**src/rtl/uart_pkg.sv**
```systemverilog
// Shared UART definitions: FIFO defaults and the FIFO status snapshot struct.
package uart_pkg;

  localparam int UART_FIFO_DEPTH_DEFAULT  = 16;
  localparam int UART_FIFO_DATA_W_DEFAULT = 8;
  // Wide enough to carry the occupancy of any practical FIFO depth.
  localparam int UART_FIFO_STATUS_CNT_W   = 16;

  typedef struct packed {
    logic                              full;
    logic                              empty;
    logic                              almost_full;
    logic [UART_FIFO_STATUS_CNT_W-1:0] count;
  } uart_fifo_status_t;

endpackage

```
**src/rtl/uart_fifo_if.sv**
```systemverilog
// Host/UART-side handshake bundle for uart_fifo. Error-flag signals exist only
// when UART_FIFO_ERR_FLAGS_EN is defined.
interface uart_fifo_if
  import uart_pkg::*;
#(
  parameter int DATA_W = UART_FIFO_DATA_W_DEFAULT,
  parameter int ADDR_W = $clog2(UART_FIFO_DEPTH_DEFAULT)
);
  // Strobe semantics: push_i/pop_i are per-cycle requests with no ready; a push
  // is taken unless full (or full with an accepted pop), a pop unless empty.
  // pop_data_o is the head entry and is valid whenever empty_o is low.
  logic              flush_i;
  logic              push_i;
  logic [DATA_W-1:0] push_data_i;
  logic              pop_i;
  logic [DATA_W-1:0] pop_data_o;
  logic              full_o;
  logic              empty_o;
  logic              almost_full_o;
  logic [ADDR_W:0]   count_o;
  uart_fifo_status_t status_o;
`ifdef UART_FIFO_ERR_FLAGS_EN
  logic              overflow_o;
  logic              underflow_o;
  logic              clr_err_i;
`endif

  modport master (
    output flush_i, push_i, push_data_i, pop_i,
`ifdef UART_FIFO_ERR_FLAGS_EN
    output clr_err_i,
    input  overflow_o, underflow_o,
`endif
    input  pop_data_o, full_o, empty_o, almost_full_o, count_o, status_o
  );

  modport slave (
    input  flush_i, push_i, push_data_i, pop_i,
`ifdef UART_FIFO_ERR_FLAGS_EN
    input  clr_err_i,
    output overflow_o, underflow_o,
`endif
    output pop_data_o, full_o, empty_o, almost_full_o, count_o, status_o
  );

endinterface

```
**src/rtl/uart_fifo.sv**
```systemverilog
// First-word-fall-through FIFO for the UART host side. Optional sticky
// overflow/underflow flags are enabled by UART_FIFO_ERR_FLAGS_EN.
module uart_fifo
  import uart_pkg::*;
#(
  parameter int DATA_W       = UART_FIFO_DATA_W_DEFAULT,
  parameter int DEPTH        = UART_FIFO_DEPTH_DEFAULT,
  parameter int ADDR_W       = $clog2(DEPTH),
  parameter int AFULL_THRESH = DEPTH - 2
) (
  input logic        clk_i,
  input logic        rst_i,
  uart_fifo_if.slave bus
);

  localparam logic [ADDR_W:0]   DEPTH_C = DEPTH[ADDR_W:0];
  localparam logic [ADDR_W:0]   AFULL_C = AFULL_THRESH[ADDR_W:0];
  localparam logic [ADDR_W-1:0] PTR_ONE = ADDR_W'(1);

  logic [DATA_W-1:0] mem_q [DEPTH];
  logic [DATA_W-1:0] mem_d [DEPTH];
  logic [ADDR_W-1:0] wr_ptr_q, wr_ptr_d, rd_ptr_q, rd_ptr_d;
  logic [ADDR_W:0]   count_q, count_d;
  logic              full_q, full_d, empty_q, empty_d, afull_q, afull_d;
  logic              push_acc, pop_acc;

  // Pop is decided first: a full FIFO can still take a push if the head leaves.
  assign pop_acc  = bus.pop_i && !empty_q;
  assign push_acc = bus.push_i && (!full_q || pop_acc);

  always_comb begin
    mem_d    = mem_q;
    wr_ptr_d = wr_ptr_q;
    rd_ptr_d = rd_ptr_q;
    count_d  = count_q;
    if (bus.flush_i) begin
      wr_ptr_d = '0;
      rd_ptr_d = '0;
      count_d  = '0;
    end else begin
      if (push_acc) begin
        mem_d[wr_ptr_q] = bus.push_data_i;
        wr_ptr_d        = wr_ptr_q + PTR_ONE;
      end
      if (pop_acc) begin
        rd_ptr_d = rd_ptr_q + PTR_ONE;
      end
      count_d = count_q + (ADDR_W+1)'(push_acc) - (ADDR_W+1)'(pop_acc);
    end
    full_d  = (count_d == DEPTH_C);
    empty_d = (count_d == '0);
    afull_d = (count_d >= AFULL_C);
  end

  always_ff @(posedge clk_i) begin
    if (rst_i) begin
      for (int i = 0; i < DEPTH; i++) mem_q[i] <= '0;
      wr_ptr_q <= '0;
      rd_ptr_q <= '0;
      count_q  <= '0;
      full_q   <= 1'b0;
      empty_q  <= 1'b1;
      afull_q  <= 1'b0;
    end else begin
      mem_q    <= mem_d;
      wr_ptr_q <= wr_ptr_d;
      rd_ptr_q <= rd_ptr_d;
      count_q  <= count_d;
      full_q   <= full_d;
      empty_q  <= empty_d;
      afull_q  <= afull_d;
    end
  end

  assign bus.pop_data_o    = mem_q[rd_ptr_q];
  assign bus.full_o        = full_q;
  assign bus.empty_o       = empty_q;
  assign bus.almost_full_o = afull_q;
  assign bus.count_o       = count_q;
  assign bus.status_o      = '{full: full_q, empty: empty_q, almost_full: afull_q,
                               count: UART_FIFO_STATUS_CNT_W'(count_q)};

`ifdef UART_FIFO_ERR_FLAGS_EN
  logic ovf_q, ovf_d, udf_q, udf_d;

  // A set event in the same cycle beats clr_err_i; flush beats everything.
  always_comb begin
    ovf_d = ovf_q;
    udf_d = udf_q;
    if (bus.clr_err_i) begin
      ovf_d = 1'b0;
      udf_d = 1'b0;
    end
    if (bus.push_i && !push_acc) ovf_d = 1'b1;
    if (bus.pop_i && !pop_acc)   udf_d = 1'b1;
    if (bus.flush_i) begin
      ovf_d = 1'b0;
      udf_d = 1'b0;
    end
  end

  always_ff @(posedge clk_i) begin
    if (rst_i) begin
      ovf_q <= 1'b0;
      udf_q <= 1'b0;
    end else begin
      ovf_q <= ovf_d;
      udf_q <= udf_d;
    end
  end

  assign bus.overflow_o  = ovf_q;
  assign bus.underflow_o = udf_q;
`endif

endmodule

```
**src/flat_wrapper.sv**
```systemverilog
// flat-port wrapper written by rule: the top's interface ports become plain ports
module uart_fifo_flat import uart_pkg::*;
#(
  parameter int DATA_W       = UART_FIFO_DATA_W_DEFAULT,
  parameter int DEPTH        = UART_FIFO_DEPTH_DEFAULT,
  parameter int ADDR_W       = $clog2(DEPTH),
  parameter int AFULL_THRESH = DEPTH - 2
)
  (clk_i, rst_i, bus_flush_i, bus_push_i, bus_push_data_i, bus_pop_i, bus_pop_data_o, bus_full_o, bus_empty_o, bus_almost_full_o, bus_count_o, bus_status_o);
  uart_fifo_if #(.DATA_W(DATA_W), .ADDR_W(ADDR_W)) bus_i ();
  input logic clk_i;
  input logic rst_i;
  input wire logic [$bits(bus_i.flush_i)-1:0] bus_flush_i;
  input wire logic [$bits(bus_i.push_i)-1:0] bus_push_i;
  input wire logic [$bits(bus_i.push_data_i)-1:0] bus_push_data_i;
  input wire logic [$bits(bus_i.pop_i)-1:0] bus_pop_i;
  output wire logic [$bits(bus_i.pop_data_o)-1:0] bus_pop_data_o;
  output wire logic [$bits(bus_i.full_o)-1:0] bus_full_o;
  output wire logic [$bits(bus_i.empty_o)-1:0] bus_empty_o;
  output wire logic [$bits(bus_i.almost_full_o)-1:0] bus_almost_full_o;
  output wire logic [$bits(bus_i.count_o)-1:0] bus_count_o;
  output wire logic [$bits(bus_i.status_o)-1:0] bus_status_o;
  assign bus_i.flush_i = bus_flush_i;
  assign bus_i.push_i = bus_push_i;
  assign bus_i.push_data_i = bus_push_data_i;
  assign bus_i.pop_i = bus_pop_i;
  assign bus_pop_data_o = bus_i.pop_data_o;
  assign bus_full_o = bus_i.full_o;
  assign bus_empty_o = bus_i.empty_o;
  assign bus_almost_full_o = bus_i.almost_full_o;
  assign bus_count_o = bus_i.count_o;
  assign bus_status_o = bus_i.status_o;
  uart_fifo #(.DATA_W(DATA_W), .DEPTH(DEPTH), .ADDR_W(ADDR_W), .AFULL_THRESH(AFULL_THRESH)) u_core (.clk_i(clk_i), .rst_i(rst_i), .bus(bus_i));
endmodule
```
**config.mk**
```make
export PLATFORM = ihp-sg13g2
export DESIGN_NAME = uart_fifo_flat
export DESIGN_NICKNAME = d
export VERILOG_FILES = /design/src/rtl/uart_pkg.sv /design/src/rtl/uart_fifo_if.sv /design/src/rtl/uart_fifo.sv /design/src/flat_wrapper.sv
export SDC_FILE = /design/constraint.sdc
export NUM_CORES = 1
export LEC_CHECK = 0
export ABC_AREA = 1
export BUFFER_PORTS_ARGS = -buffer_cell sg13g2_buf_4
export CAP_MARGIN = 20
export CORE_MARGIN = 17
export CORE_UTILIZATION = 40
export CTS_CLUSTER_DIAMETER = 80
export CTS_CLUSTER_SIZE = 4
export DETAILED_ROUTE_END_ITERATION = 12
export HOLD_SLACK_MARGIN = 0.02
export PLACE_DENSITY_LB_ADDON = 0.3
export SLEW_MARGIN = 0
export SYNTH_ARGS = -nofsm -noshare
export SYNTH_HDL_FRONTEND = slang
export SYNTH_SLANG_ARGS = --single-unit
```
**constraint.sdc**
```tcl
create_clock -name clk_i -period 2.2 [get_ports clk_i]
set_clock_uncertainty 0.1 [all_clocks]
set_input_delay 0.44 -clock clk_i [delete_from_list [all_inputs] [get_ports clk_i]]
set_output_delay 0.44 -clock clk_i [all_outputs]
set_load 0.02 [all_outputs]
```
**ihp-sg13g2_excerpts/config.mk**
```make
# Some lines of ihp-sg13g2/config.mk
# The design's config.mk overrides what is set with ?=.
export DONT_USE_CELLS += \
sg13g2_lgcp_1 \
sg13g2_sighold \
sg13g2_slgcp_1 \
sg13g2_dfrbp_2
export IO_PLACER_V ?= Metal2
export IO_PLACER_H ?= Metal3
export CORE_MARGIN ?= 17.5
export PLACE_DENSITY ?= 0.65
export MIN_ROUTING_LAYER    ?= Metal2
export MAX_ROUTING_LAYER    ?= Metal5
```
**ihp-sg13g2_excerpts/tech.lef**
```lef
# Some lines of ihp-sg13g2/lef/sg13g2_tech.lef
LAYER Metal2
  TYPE ROUTING ;
  DIRECTION VERTICAL ;
  PITCH 0.48 ;
  WIDTH 0.20 ;
END Metal2
LAYER Metal3
  TYPE ROUTING ;
  DIRECTION HORIZONTAL ;
  PITCH 0.42 ;
  WIDTH 0.20 ;
END Metal3
LAYER Metal4
  TYPE ROUTING ;
  DIRECTION VERTICAL ;
  PITCH 0.48 ;
  WIDTH 0.20 ;
END Metal4
LAYER Metal5
  TYPE ROUTING ;
  DIRECTION HORIZONTAL ;
  PITCH 0.42 ;
  WIDTH 0.20 ;
END Metal5
# Some lines of ihp-sg13g2/lef/sg13g2_stdcell.lef
SITE CoreSite
  CLASS CORE ;
  SIZE 0.48 BY 3.78 ;
END CoreSite
```
**ihp-sg13g2_excerpts/setRC.tcl**
```tcl
# Some lines of ihp-sg13g2/setRC.tcl
# kohm/um and pF/um, for estimates until the routed wires are extracted.
set_layer_rc -layer Metal2 -resistance 2.53519E-03 -capacitance 1.69121E-04
set_layer_rc -layer Metal3 -resistance 1.54329E-03 -capacitance 1.82832E-04
set_layer_rc -layer Metal4 -resistance 6.31424E-04 -capacitance 1.66454E-04
set_layer_rc -layer Metal5 -resistance 6.84051E-04 -capacitance 8.57431E-05
set_wire_rc -signal -resistance 2.07259E-03 -capacitance 1.73072E-04
set_wire_rc -clock -resistance 2.48603E-03 -capacitance 1.44812E-04
```
**ihp-sg13g2_excerpts/cells.lib**
```liberty
/* An excerpt, not the whole library; the values are those that the flow read. It holds, for a
   selection of cell families, the type with the most total area after synthesis (run 1). Some cells
   of the worst setup path after layout (run 1) are included. Some of that path's arcs have their
   delay table, in full. Where several tables fit an arc's edges, the slowest sets its delay; tables
   that set no delay on this path are left out. Other cells, attributes and tables are omitted. */
/* ihp-sg13g2/lib/sg13g2_stdcell_typ_1p20V_25C.lib */
library (sg13g2_stdcell_typ_1p20V_25C) {
  delay_model : table_lookup;
  capacitive_load_unit (1,pf);
  leakage_power_unit : "1pW";
  time_unit : "1ns";
  voltage_unit : "1V";
  nom_temperature : 25;
  nom_voltage : 1.2;
  operating_conditions (sg13g2_stdcell_typ_1p20V_25C) {
    process : 1;
    temperature : 25;
    voltage : 1.2;
  }
  lu_table_template (TIMING_DELAY_7x7ds1) {
    variable_1 : input_net_transition;
    variable_2 : total_output_net_capacitance;
  }
  cell (sg13g2_a21oi_1) {
    area : 9.072;
    cell_leakage_power : 114.477;
    pin (Y) {
      direction : "output";
      function : "!((A1*A2)+B1)";
      timing () {
        related_pin : "B1";
        timing_sense : negative_unate;
        timing_type : combinational;
        when : "(A1 * !A2)";
        cell_fall (TIMING_DELAY_7x7ds1) {
          index_1 ("0.0186, 0.0966, 0.174, 0.3294, 0.6408, 1.263, 2.5074");
          index_2 ("0.001, 0.0234, 0.039, 0.0648, 0.108, 0.18, 0.3");
          values ( \
            "0.0222611, 0.0743531, 0.10908, 0.166455, 0.262454, 0.422416, 0.68893", \
            "0.0440485, 0.120523, 0.158282, 0.216673, 0.31273, 0.47274, 0.739557", \
            "0.0556424, 0.155019, 0.199287, 0.263072, 0.361697, 0.521813, 0.78804", \
            "0.0705636, 0.206756, 0.263456, 0.340963, 0.451861, 0.618426, 0.885465", \
            "0.0902977, 0.282609, 0.35997, 0.462048, 0.600134, 0.793414, 1.07854", \
            "0.11463, 0.387467, 0.498386, 0.638619, 0.826027, 1.07259, 1.41312", \
            "0.142128, 0.521548, 0.682962, 0.887897, 1.14802, 1.48885, 1.93339" \
          );
        }
      }
    }
    pin (A1) {
      direction : "input";
      capacitance : 0.00301392;
    }
    pin (A2) {
      direction : "input";
      capacitance : 0.00304949;
    }
    pin (B1) {
      direction : "input";
      capacitance : 0.00287829;
    }
  }
  cell (sg13g2_dfrbpq_1) {
    area : 48.9888;
    cell_leakage_power : 510.516;
    pin (Q) {
      direction : "output";
      function : "IQ";
      timing () {
        related_pin : "CLK";
        timing_sense : non_unate;
        timing_type : rising_edge;
        cell_rise (TIMING_DELAY_7x7ds1) {
          index_1 ("0.0186, 0.0966, 0.174, 0.3294, 0.6408, 1.263, 2.5074");
          index_2 ("0.001, 0.0234, 0.039, 0.0648, 0.108, 0.18, 0.3");
          values ( \
            "0.156312, 0.221556, 0.264872, 0.336742, 0.456284, 0.655461, 0.98727", \
            "0.193883, 0.259702, 0.303134, 0.374646, 0.494267, 0.693571, 1.02603", \
            "0.219552, 0.28525, 0.328671, 0.400172, 0.519756, 0.718981, 1.05283", \
            "0.258003, 0.323679, 0.367198, 0.438686, 0.558207, 0.75734, 1.0894", \
            "0.313349, 0.378983, 0.422406, 0.494019, 0.613563, 0.812697, 1.14462", \
            "0.389671, 0.455303, 0.498808, 0.570266, 0.689911, 0.889149, 1.22102", \
            "0.492522, 0.55849, 0.601935, 0.673454, 0.793027, 0.992345, 1.32417" \
          );
        }
      }
    }
    pin (CLK) {
      direction : "input";
      capacitance : 0.00276968;
    }
    pin (D) {
      direction : "input";
      capacitance : 0.00141962;
    }
    pin (RESET_B) {
      direction : "input";
      capacitance : 0.00508666;
    }
    ff (IQ,IQN) {
      clear : "RESET_B'";
      clocked_on : "CLK";
      next_state : "D";
    }
  }
  cell (sg13g2_inv_1) {
    area : 5.4432;
    pin (Y) {
      direction : "output";
      function : "!(A)";
      timing () {
        related_pin : "A";
        timing_sense : negative_unate;
        timing_type : combinational;
        cell_fall (TIMING_DELAY_7x7ds1) {
          index_1 ("0.0186, 0.0966, 0.174, 0.3294, 0.6408, 1.263, 2.5074");
          index_2 ("0.001, 0.0234, 0.039, 0.0648, 0.108, 0.18, 0.3");
          values ( \
            "0.0198838, 0.0721482, 0.106608, 0.163526, 0.258838, 0.417664, 0.68239", \
            "0.0396842, 0.11785, 0.155482, 0.21366, 0.309006, 0.467732, 0.732414", \
            "0.0504068, 0.151895, 0.196172, 0.259858, 0.357974, 0.517016, 0.781368", \
            "0.0639681, 0.20284, 0.259958, 0.33725, 0.447722, 0.613551, 0.87889", \
            "0.0825663, 0.278092, 0.355484, 0.457674, 0.59548, 0.788178, 1.07181", \
            "0.10692, 0.382434, 0.493138, 0.633677, 0.820791, 1.06594, 1.40599", \
            "0.138582, 0.518518, 0.678865, 0.883179, 1.1421, 1.4823, 1.92415" \
          );
        }
      }
    }
    pin (A) {
      direction : "input";
      capacitance : 0.00286745;
    }
  }
  cell (sg13g2_o21ai_1) {
    area : 9.072;
    cell_leakage_power : 126.64;
    pin (Y) {
      direction : "output";
      function : "!((A1+A2)*B1)";
    }
    pin (A1) {
      direction : "input";
      capacitance : 0.00337155;
    }
    pin (A2) {
      direction : "input";
      capacitance : 0.0033406;
    }
    pin (B1) {
      direction : "input";
      capacitance : 0.00320963;
    }
  }
}
```
Cells and area after synthesis (run 1), for the excerpt's cell types
instances and area
  cell type         count  total area (um2)
  dfrbpq_1          144    7,054.4
  a21oi_1           182    1,651.1
  o21ai_1           166    1,506.0
  inv_1             149    811.0
  other types (26)  266    2,581.4
  total             907    13,603.8

Slew, load and delay along the final worst setup path (run 1)
Extracted parasitics: loads include the wires, and delays are computed at the effective capacitance, not at the whole load.

start of the path
  kind = flip-flop to output port
  clock arrival at the launching flip-flop = 0.3684 ns

arcs
  cell type  timing arc  edges       wire delay to the input (ns)  input slew (ns)  load (pF)  arc delay (ns)
  dfrbpq_1   CLK->Q      rise->rise  0.0000                        0.0262           0.0166     0.2055
  inv_1      A->Y        rise->fall  0.0001                        0.0755           0.0111     0.0664
  nor2_2     A->Y        fall->rise  0.0001                        0.0500           0.0228     0.1165
  buf_8      A->X        rise->rise  0.0002                        0.1127           0.0446     0.1158
  buf_4      A->X        rise->rise  0.0011                        0.0380           0.0420     0.1145
  a221oi_1   A2->Y       rise->fall  0.0006                        0.0570           0.0070     0.0989
  nor2_1     B->Y        fall->rise  0.0001                        0.0894           0.0075     0.0980
  a21oi_1    B1->Y       rise->fall  0.0001                        0.0879           0.0048     0.0541
  o21ai_1    A1->Y       fall->rise  0.0000                        0.0714           0.0096     0.1472
  buf_4      A->X        rise->rise  0.0001                        0.1366           0.0222     0.1456

at the end point
  arrival = 1.5337 ns
  data required time = 1.6600 ns
  setup slack = 0.1263 ns

==> results of run 1 <==
==> per-layer routing <==
layer   share of wire (%)  wire (µm)  track usage [%]
Metal4                3.4        979          0.09219
Metal3                 43      12410            12.72
Metal5                  0          0                0
Metal2                 53      15150            20.31
==> worst max path at each step <==
stage | from | endpoint | cells past startpoint
floorplan | u_core.rd_ptr_q[1] | bus_pop_data_o[0] | 9
global placement | bus_pop_i | u_core.mem_q[94] | 9
detailed placement | bus_pop_i | u_core.mem_q[94] | 9
CTS | u_core.rd_ptr_q[0] | bus_pop_data_o[0] | 9
global route | u_core.rd_ptr_q[1] | bus_pop_data_o[7] | 9
finish | u_core.rd_ptr_q[1] | bus_pop_data_o[0] | 9
==> cell families after synthesis <==
kind of cell	Yosys count	share of synthesized area, %
other cells	2	0.1067
buf+inv	239	12.90
mux	1	0.1334
compound gates	376	25.80
flops	144	51.86
simple gates	143	8.989
xor+xnor	2	0.2134
==> cell usage after synthesis <==
cell	instances
xor2_1	1
nand2_1	42
mux2_1	1
buf_4	11
buf_2	6
inv_2	1
and3_1	1
dfrbpq_1	144
inv_4	1
a21o_1	1
nor2_1	36
o21ai_1	166
xnor2_1	1
nand2b_1	2
nor3_1	8
a221oi_1	12
buf_1	59
nand3_1	26
tielo	1
nor3_2	4
inv_1	149
and2_1	1
nand3b_1	1
nor2b_1	5
a21oi_2	1
tiehi	1
a21oi_1	182
nand2_2	17
a22oi_1	14
buf_8	12
==> layout make-up <==
type,count,share of cell area (%)
clock inverter,16,0.5184
multi-input combinational,522,28.53
inverter,151,4.957
sequential,144,42.00
tie,155,6.695
clock buffer,49,8.953
timing repair buffer,142,8.348
==> sequential cells by signal (all words and copies together), names as in the netlist <==
name                      count
u_core.wr_ptr_q               4
u_core.bus.empty_o            1
u_core.bus.count_o            5
u_core.rd_ptr_q               4
u_core.mem_q                128
u_core.bus.full_o             1
u_core.bus.almost_full_o      1
==> worst reg2reg max path, stage delays in order (launching register included) <==
cell and delay, ps:
dfrbpq_1 230, inv_4 40, nand2_2 100, a21oi_2 150
nand2_2 130, nor3_2 210, nand2_2 220, buf_1 200
buf_1 110, a21oi_1 70
==> report_power, final <==
part           internal [mW]  switching [mW]
Clock                   2.18           0.951
Combinational          0.123           0.242
Sequential              3.58          0.0153
Total                   5.88            1.21
==> timing repair <==
action                     CTS  global route
pin swaps                    0             2
hold endpoints to repair     0             0
resized for setup            3            23
setup buffers                0             1
setup endpoints to repair    2             8
==> per-stage QoR <==
| step | hold WS (ps) | worst slack (ps) | utilization [%] | area, µm² |
|---|---|---|---|---|
| 2_1_floorplan | 166.1 | 582.2 | - | 14710 |
| 3_3_place_gp | 176.5 | 313.5 | 45.34 | 15120 |
| 3_5_place_dp | 178.4 | 296.6 | 45.34 | 15120 |
| 4_1_cts | 97.00 | 6.025 | 50.14 | 16720 |
| 5_1_grt | 87.55 | 0.1672 | 50.37 | 16800 |
| 6_report | 120.9 | 126.3 | 50.37 | 16800 |
==> impl_results.md, run 1 <==
- WL per Instance: ~24 µm
- Clock Sinks: around 140
- Hold path cells: 2
- Root Driver: buf_8
- CP Capture Type: primary output
- Row count: 48
- Drt first pass iters: 5
- Reg2Reg Setup Slack: about 520 ps
- Post-synth top area cell: dfrbpq_1
- Vias per cell: 5.653
- Setup violations, final: 0
- Placeable Area: 0.03336 mm²
- Die width: between 200 and 250 µm
- Number of port buffers: 36
- First-pass GRT wire length: between 40,000 and 50,000 µm
- CTS tree: done
- # diodes: 0
- Failing checks: max-fanout violations
- Period utilization: between 90% and 100%
- Gp weighted congestion: roughly 0.48
- Synth area leaders: dfrbpq_1 52%, a21oi_1 12%, o21ai_1 11%
- Flops & latches, synth: approximately 140
- # nets final: 1,178
- Fillers: roughly 2,000
- Worst Path Required: 1660 ps
- CP startpoint kind: register
- Status: complete, but fails checks
- Crit path buffers/inverters: 4
- Max-fanout violation count: 1
- Worst reg2reg path depth: 9
- Remaining global-route overflow: 0
- Slew Viols, Final: 0
- Post-Layout Cell Count: between 1,000 and 1,500
- Critical-path cell list: inv_1 > nor2_2 > buf_8 > buf_4 > a221oi_1 > nor2_1 > a21oi_1 > o21ai_1 > buf_4
- Post-route DRC: 0
- Die height: roughly 220 µm
- Post-Syn Area per Cell: between 10 and 15 µm²
- Period minus WS final: roughly 2100 ps
- Min-Delay Endpoint: u_core.bus.count_o[3]
- Area grow syn2layout: 23.50%
- Die area: 0.04771 mm²
- Crit path max fanout: 8
- Top cell type's share of synthesized area: approximately half
- Pin count of the biggest net entering global routing: 17
- CTS Buf Count: 49
- Cells after synthesis: approximately 900
- CP max stage cell: dfrbpq_1
- R2R Path End: u_core.mem_q[94]
- Max-Cap Viols: 0
- Total Power: between 7 and 8 mW
- H-Tree Depth: 5
- Reg2reg start: u_core.bus.empty_o
- Critical path type: register to primary output
- Register area share after synthesis: about half
- Multi-input gate area: roughly 0.0048 mm²
- Via Count: about 6,700
- Starting density of the core: 40.79%
- Dpl cells: 1,113
- WL final: between 20,000 and 30,000 µm
- Tot GR Track Use: under 10%
- Arr. time, crit path: ~1500 ps
- N_taps: 0
- Setup_tns: 0 ps
- Most used cell, CP: buf_4
- Area of the mapped netlist: between 0.01 and 0.015 mm²
- I/O pins: 48
- Yosys warnings: 1
- Share of cells above drive strength 1: 11.79%
- Power Dens Cells: between 400 and 500 mW/mm²
- Latest clock arrival within the worst-skew pair: around 370 ps
- Worst Max-Slew Pin Slew: between 300 and 400 ps
- HPWL Detailed: ~22,000 µm
- Reg area: roughly 0.0071 mm²
- Peak supply drop: 11.76 mV
- Detail Route Antenna Nets: 0
- RSZ-0062 raised after global routing: no
- Crit path max-delay family: buffers and inverters
- Slew margin rel.: about 85%
- Synth unique cells: 30
- Final hold vios: 0
- Commonest non-fill, non-tap cell in the layout: a21oi_1
- HP Start: rst_i
- HP Class: input port to register
- Initial antenna violation count: 0
- Initial drt markers: roughly 290
- Commonest cells after routing, fill and taps aside: 181 x a21oi_1, 166 x o21ai_1, 163 x inv_1
- Hold_buf cts: 0
- Vias in the first global route: ~6,600
- Slowest stage delay, CP: around 210 ps
- Fmax: 482.2 MHz
- P_leak: 1122 nW
- Max clock buf depth: 3
- Clk slew on worst S/H paths: roughly 30 ps
No activity file was read; power rests on OpenSTA's default activity.
==> run 2, diff against run 1 <==
--- a/config.mk
+++ b/config.mk
@@ -10,6 +10,7 @@
 export CAP_MARGIN = 20
 export CORE_MARGIN = 17
 export CORE_UTILIZATION = 40
+export CTS_BUF_LIST = sg13g2_buf_8
 export CTS_CLUSTER_DIAMETER = 80
 export CTS_CLUSTER_SIZE = 4
 export DETAILED_ROUTE_END_ITERATION = 12
==> impl_results.md, run 2 (same netlist as run 1, synthesis figures left out) <==
- Status: complete, but fails checks
- Failing checks: max-fanout violations
- Clock Sinks: 144 (unchanged)
- Reg2reg start: u_core.bus.empty_o
- Largest register by flop count: u_core.mem_q
- Fin area: 0.01641 mm² (-2.3%)
- CTS Buf Count: 49 (unchanged)
- Design internal power: 5.353 mW (-9.0%)
- Dpl cells: 1,113 (unchanged)
- WL final: 28,420 µm (-0.42%)
- Root Driver: buf_8
- Fmax: 482.7 MHz (+0.10%)
- Max-fanout violation count: 1 (unchanged)
- Worst Max-Slew Pin Slew: 380.3 ps (+13.66 ps)
- Tot GR Track Use: 8.045% (-0.026 points)
- Detail Route Antenna Nets: 0 (unchanged)
- Row count: 48 (unchanged)
- HP Class: input port to register
- Slew Viols, Final: 0 (unchanged)
- Post-CTS Repair Setup Buffers: 0 (unchanged)
- Starting density of the core: 40.79% (unchanged)
- Crit path max fanout: 7 (-1)
- Critical path type: register to primary output
- Final hold vios: 0 (unchanged)
- R2R Path End: u_core.mem_q[94]
- Switching Fraction: 17.32% (+0.28 points)
- N_taps: 0 (unchanged)
- Min-Delay Endpoint: u_core.bus.count_o[3]
- First-pass GRT wire length: 43,980 µm (-0.43%)
- Most used cell, CP: o21ai_1
- Die area: 0.04771 mm² (unchanged)
- Commonest cells after routing, fill and taps aside: 181 x a21oi_1, 166 x o21ai_1, 163 x inv_1
- Via Count: 6,620 (-0.68%)
- Number of flip-flops in the largest register: 128 (unchanged)
- Post-Layout Cell Count: 1,178 (-0.085%)
- Setup violations, final: 0 (unchanged)
- CP Capture Type: primary output
- Reg2Reg Setup Slack: 520 ps (about the same)
- Placeable Area: 0.03336 mm² (unchanged)
- Post-route DRC: 0 (unchanged)
- Part of the power in registers: 55.5% (+4.8 points)
- Total Power: 6.475 mW (-8.7%)
- P_leak: 1133 nW (+1.0%)
- CP startpoint kind: register
- Drt first pass iters: 4 (-1)
- HPWL Detailed: 22,040 µm (unchanged)
- Vias in the first global route: 6,588 (-0.21%)
- CP max stage cell: buf_1
- Remaining global-route overflow: 0 (unchanged)
- Gp weighted congestion: 0.4775 (unchanged)
- Arr. time, crit path: 1530 ps (about the same)
- Latest clock arrival within the worst-skew pair: 300 ps (-70 ps)
- I/O pins: 48 (unchanged)
- Worst Path Required: 1660 ps (about the same)
- # nets final: 1,177 (-0.085%)
- Area after DPL: 0.01512 mm² (unchanged)
- Peak supply drop: 8.618 mV (-27%)
- Period utilization: 94.16% (-0.096 points)
- Power Dens Cells: 394.5 mW/mm² (-6.5%)
- Die width: 218.4 µm (unchanged)
- Worst reg2reg path depth: 9 (unchanged)
- Commonest non-fill, non-tap cell in the layout: a21oi_1
- Clock Power Share: 38.8% (-5.3 points)
- H-Tree Depth: 5 (unchanged)
- Pin count of the biggest net entering global routing: 17 (unchanged)
- Sw power: 1.121 mW (-7.2%)
- Share of cells above drive strength 1: 11.38% (-0.41 points)
- Die height: 218.4 µm (unchanged)
- Slew margin rel.: 84.83% (-0.54 points)
- Max-Cap Viols: 0 (unchanged)
- CTS tree: done
- Area grow syn2layout: 20.66%
- WL per Instance: 24.13 µm (-0.33%)
- # diodes: 0 (unchanged)
- Period minus WS final: 2072 ps (-2.122 ps)
- Number of port buffers: 36 (unchanged)
- Critical-path cell list: buf_1 > buf_1 > a21oi_1 > o21ai_1 > a21oi_1 > o21ai_1 > o21ai_1 > buf_4
- Slowest stage delay, CP: 240 ps (+30 ps)
- Max clock buf depth: 3 (unchanged)
- Comb pwr share: 5.6% (+0.5 points)
- Hold path cells: 2 (unchanged)
- Initial drt markers: 324 (+13%)
- HP Start: rst_i
- Clk slew on worst S/H paths: 30 ps (about the same)
- Initial antenna violation count: 0 (unchanged)
- Vias per cell: 5.620 (-0.59%)
==> run 2: changes by cell type in the layout (fill, tap and decap cells not counted) <==
cell    before  now
buf_4       43   39
buf_2       15   14
buf_8       35   51
buf_1       82   86
buf_16      16    0
==> run 2: cell type report <==
class                   instances  area, µm²
flip-flops and latches        144       7056
fillers                      1985      16940
multi-input cells             522       4794
inverters                     151      832.8
clock buffers                  49       1156
clock inverters                16      87.09
tie cells                     155       1125
repair buffers                141       1364
==> run 2: how the worst max path moves through the flow <==
stage          cells past startpoint           endpoint  slack (ps)          startpoint
2_1_floorplan                      9  bus_pop_data_o[0]         580  u_core.rd_ptr_q[1]
3_3_place_gp                       9   u_core.mem_q[94]         310           bus_pop_i
5_1_grt                            9  bus_pop_data_o[7]          -6  u_core.rd_ptr_q[1]
4_1_cts                           10  bus_pop_data_o[5]          20  u_core.rd_ptr_q[0]
6_report                           8  bus_pop_data_o[4]         130  u_core.rd_ptr_q[1]
3_5_place_dp                       9   u_core.mem_q[94]         300           bus_pop_i
==> run 2: power groups by stage <==
stage / Clock (mW) / Combinational (mW) / Sequential (mW)
after floorplan: 0 / 0.235 / 3.63
after global placement: 0 / 0.354 / 3.63
after detailed placement: 0 / 0.356 / 3.63
after CTS: 2.54 / 0.358 / 3.60
after global routing: 2.68 / 0.405 / 3.60
final: 2.51 / 0.364 / 3.60
==> run 2: worst max-delay path, delay by kind of cell (launching register included) <==
family	cells	cell delay, ps
buf+inv	3	540
flops	1	210
compound gates	5	470
==> run 2: through the flow <==
stage               setup WS [ps]  utilization (%)  setup TNS (ps)  hold slack (ps)
CTS                         23.31            49.07               0            162.5
detailed placement          296.6            45.34               0            178.4
finish                      128.4            49.21               0            186.3
global placement            313.5            45.34               0            176.5
floorplan                   582.2                -               0            166.1
global route               -5.725            49.21          -5.725            151.1
==> run 2: repair_timing <==
action                                 in CTS  in global routing
endpoints found under the hold margin       0                  0
hold buffers                                0                  0
resized for setup                           1                 16
setup endpoints to repair                   1                  8
==> run 2: metal layers <==
metal | track usage, % | wire, µm | share of wire [%]
Metal2 | 20.32 | 15200 | 53
Metal3 | 12.69 | 12430 | 44
Metal4 | 0 | 787 | 2.8
Metal5 | 0 | 0 | 0
==> run 3, diff against run 2 <==
--- a/config.mk
+++ b/config.mk
@@ -5,7 +5,6 @@
 export SDC_FILE = /design/constraint.sdc
 export NUM_CORES = 1
 export LEC_CHECK = 0
-export ABC_AREA = 1
 export BUFFER_PORTS_ARGS = -buffer_cell sg13g2_buf_4
 export CAP_MARGIN = 20
 export CORE_MARGIN = 17
==> impl_results.md, run 3 <==
- Commonest cells after routing, fill and taps aside: 144 x dfrbpq_1, 144 x tiehi, 77 x buf_1
- Failing checks: max-fanout violations
- Status: complete, but fails checks
- Initial drt markers: 290 (-10%)
- Clock Sinks: 144 (unchanged)
- # diodes: 0 (unchanged)
- Via Count: 5,531 (-16%)
- Max clock buf depth: 3 (unchanged)
- Worst Max-Slew Pin Slew: 426.5 ps (+46.20 ps)
- Post-synth top area cell: dfrbpq_1
- Vias per cell: 5.890 (+4.8%)
- Number of flip-flops in the largest register: 128 (unchanged)
- HPWL Detailed: 20,000 µm (-9.2%)
- First-pass GRT wire length: 41,240 µm (-6.2%)
- Top cell type's share of synthesized area: 51.85% (about the same)
- Comb pwr share: 4.0% (-1.6 points)
- Metal3 routed WL: 11,870 µm (-4.5%)
- Slowest stage delay, CP: 280 ps (+40 ps)
- Starting density of the core: 40.79% (about the same)
- CP Capture Type: primary output
- Post-route DRC: 0 (unchanged)
- Arr. time, crit path: 1560 ps (+30 ps)
- Root Driver: buf_8
- Design internal power: 5.318 mW (-0.65%)
- WL final: 27,160 µm (-4.4%)
- Area after DPL: 0.01514 mm² (about the same)
- Area grow syn2layout: 20.44%
- P_leak: 1144 nW (+0.97%)
- Fillers: 1,889 (-4.8%)
- Setup violations, final: 0 (unchanged)
- Hold slack: 193.9 ps (+7.677 ps)
- Vias in the first global route: 5,624 (-15%)
- Worst Path Required: 1660 ps (about the same)
- Synth unique cells: 33 (+10%)
- Remaining global-route overflow: 0 (unchanged)
- Sw power: 1.023 mW (-8.7%)
- Synth top cells by count: 144 x dfrbpq_1, 68 x o21ai_1, 65 x nand3b_1, 61 x buf_1, 44 x nand2_1
- Max-Cap Viols: 0 (unchanged)
- CTS Buf Count: 49 (unchanged)
- WL Metal2: 14,640 µm (-3.7%)
- N_taps: 0 (unchanged)
- DR top layer: Metal5
- Clk slew on worst S/H paths: 20 ps (about the same)
- Latest clock arrival within the worst-skew pair: 300 ps (about the same)
- Final hold vios: 0 (unchanged)
- Total Power: 6.343 mW (-2.0%)
- Switching Fraction: 16.14% (-1.2 points)
- Peak supply drop: 12.90 mV (+50%)
- Max-fanout violation count: 1 (unchanged)
- Drt first pass iters: 4 (unchanged)
- Critical-path cell list: buf_4 > buf_1 > mux4_1 > mux4_1 > buf_4
- Die width: 218.4 µm (about the same)
- H-Tree Depth: 5 (unchanged)
- Yosys warnings: 1 (unchanged)
- Reg area: 0.007054 mm² (about the same)
- Power Dens Cells: 387.0 mW/mm² (-1.9%)
- Clock Power Share: 39.7% (+0.9 points)
- CP startpoint kind: register
- Register area share after synthesis: 51.85% (about the same)
- Cells after synthesis: 690 (-24%)
- Largest register by flop count: u_core.mem_q
- Fmax: 477.2 MHz (-1.1%)
- Die area: 0.04771 mm² (about the same)
- I/O pins: 48 (unchanged)
- Pin count of the biggest net entering global routing: 17 (unchanged)
- Setup_tns: 0 ps (unchanged)
- Gp weighted congestion: 0.4460 (-6.6%)
- Post-Syn Area per Cell: 19.72 µm² (+31%)
- Critical path type: register to primary output
- CTS tree: done
- HP Class: register to register
- Post-CTS Repair Setup Buffers: 0 (unchanged)
- WL per Instance: 28.92 µm (+20%)
- Crit path max-delay family: buffers and inverters
- Detail Route Antenna Nets: 0 (unchanged)
- Share of cells above drive strength 1: 10.97% (-0.41 points)
- Synth area leaders: dfrbpq_1 52%, mux4_1 10%, nand3b_1 6.1%
- Number of port buffers: 36 (unchanged)
- Multi-input gate area: 0.005694 mm² (+19%)
- RSZ-0062 raised after global routing: no
- Initial antenna violation count: 0 (unchanged)
- CP max stage cell: mux4_1
- Count leader, synth: dfrbpq_1
- Crit path buffers/inverters: 3 (unchanged)
- Primary FF master, synth: dfrbpq_1
- Fin area: 0.01639 mm² (-0.17%)
- Die height: 218.4 µm (about the same)
- Tot GR Track Use: 7.676% (-0.37 points)
- Slew margin rel.: 82.99% (-1.8 points)
- Flops & latches, synth: 144 (unchanged)
- Area of the mapped netlist: 0.01361 mm² (about the same)
- Row count: 48 (unchanged)
- Crit path max fanout: 8 (+1)
- Slew Viols, Final: 0 (unchanged)
- Metal4 WL: 632 µm (-20%)
- # nets final: 938 (-20%)
- Period minus WS final: 2095 ps (+23.86 ps)
- Part of the power in registers: 56.4% (+0.9 points)
- Period utilization: 95.25% (+1.1 points)
- Placeable Area: 0.03336 mm² (unchanged)
[run 3: changes by cell type after synthesis, moves of 14 or more]
cell	delta
a21oi_1	-144
a22oi_1	-14
buf_2	+23
inv_1	-143
mux2_1	+38
mux4_1	+37
nand2_2	-17
nand2b_1	+40
nand3b_1	+64
nor2_1	-15
nor2b_1	+33
o21ai_1	-98
[run 3: layer usage]
layer | global-route usage [%] | up-vias
Metal5 | 0 | -
Metal4 | 0.1936 | 6
Metal3 | 11.93 | 109
Metal2 | 19.42 | 2544
Metal1 | - | 2872
[run 3: cell type report]
cell class,count,area share (%)
Timing Repair Buffer,127,7.562
Multi-Input combinational cell,442,34.74
Clock buffer,49,7.053
Sequential cell,144,43.05
Inverter,6,0.1993
Tie cell,155,6.864
Clock inverter,16,0.5314
[run 3: kinds of logic (layout without fill, tap and decap cells)]
kind of cell	Yosys count	in the layout	synth area share, %
muxes	76	76	15.56
xor gates and xnor gates	9	9	0.9601
and+or+nand+nor	246	246	17.75
AOI/OAI and AO/OA	111	111	7.574
buffers and inverters	102	198	6.201
DFF	144	144	51.85
other	2	155	0.1067
[run 3: per-stage QoR]
step | setup WS (ps) | std cells | utilization, %
after floorplan | 549.5 | 843 | -
after global placement | 230.0 | 874 | 45.38
after detailed placement | 225.8 | 874 | 45.38
after CTS | 12.87 | 939 | 49.11
after global routing | 24.63 | 939 | 49.13
final | 104.5 | 939 | 49.13
[run 3: repair_timing]
action / 4_1_cts / 5_1_grt
setup endpoints to repair: 0 / 4
hold endpoints to repair: 0 / 0
resized for setup: 0 / 2
hold buffers: 0 / 0
[run 3: worst min-delay path: stages (launching register included)]
cell,delay (ps)
dfrbpq_1,170
nand3b_1,50
o21ai_1,40
[run 3: path summary, 6_finish.rpt]
| path | startpoint | to | slack (ps) | cells past startpoint |
|---|---|---|---|---|
| hold reg to reg | u_core.mem_q[31] | u_core.mem_q[31] | 190 | 2 |
| setup reg to reg | u_core.bus.empty_o | u_core.mem_q[126] | 450 | 8 |
| hold / removal | u_core.mem_q[31] | u_core.mem_q[31] | 190 | 2 |
| setup / recovery | u_core.rd_ptr_q[0] | bus_pop_data_o[0] | 100 | 5 |
[run 3: power groups by stage]
stage | sequential, mW | combinational (mW) | clock, mW
6_report | 3.57 | 0.251 | 2.52
5_1_grt | 3.57 | 0.272 | 2.68
4_1_cts | 3.57 | 0.246 | 2.54
3_5_place_dp | 3.60 | 0.245 | 0
3_3_place_gp | 3.60 | 0.244 | 0
2_1_floorplan | 3.60 | 0.181 | 0
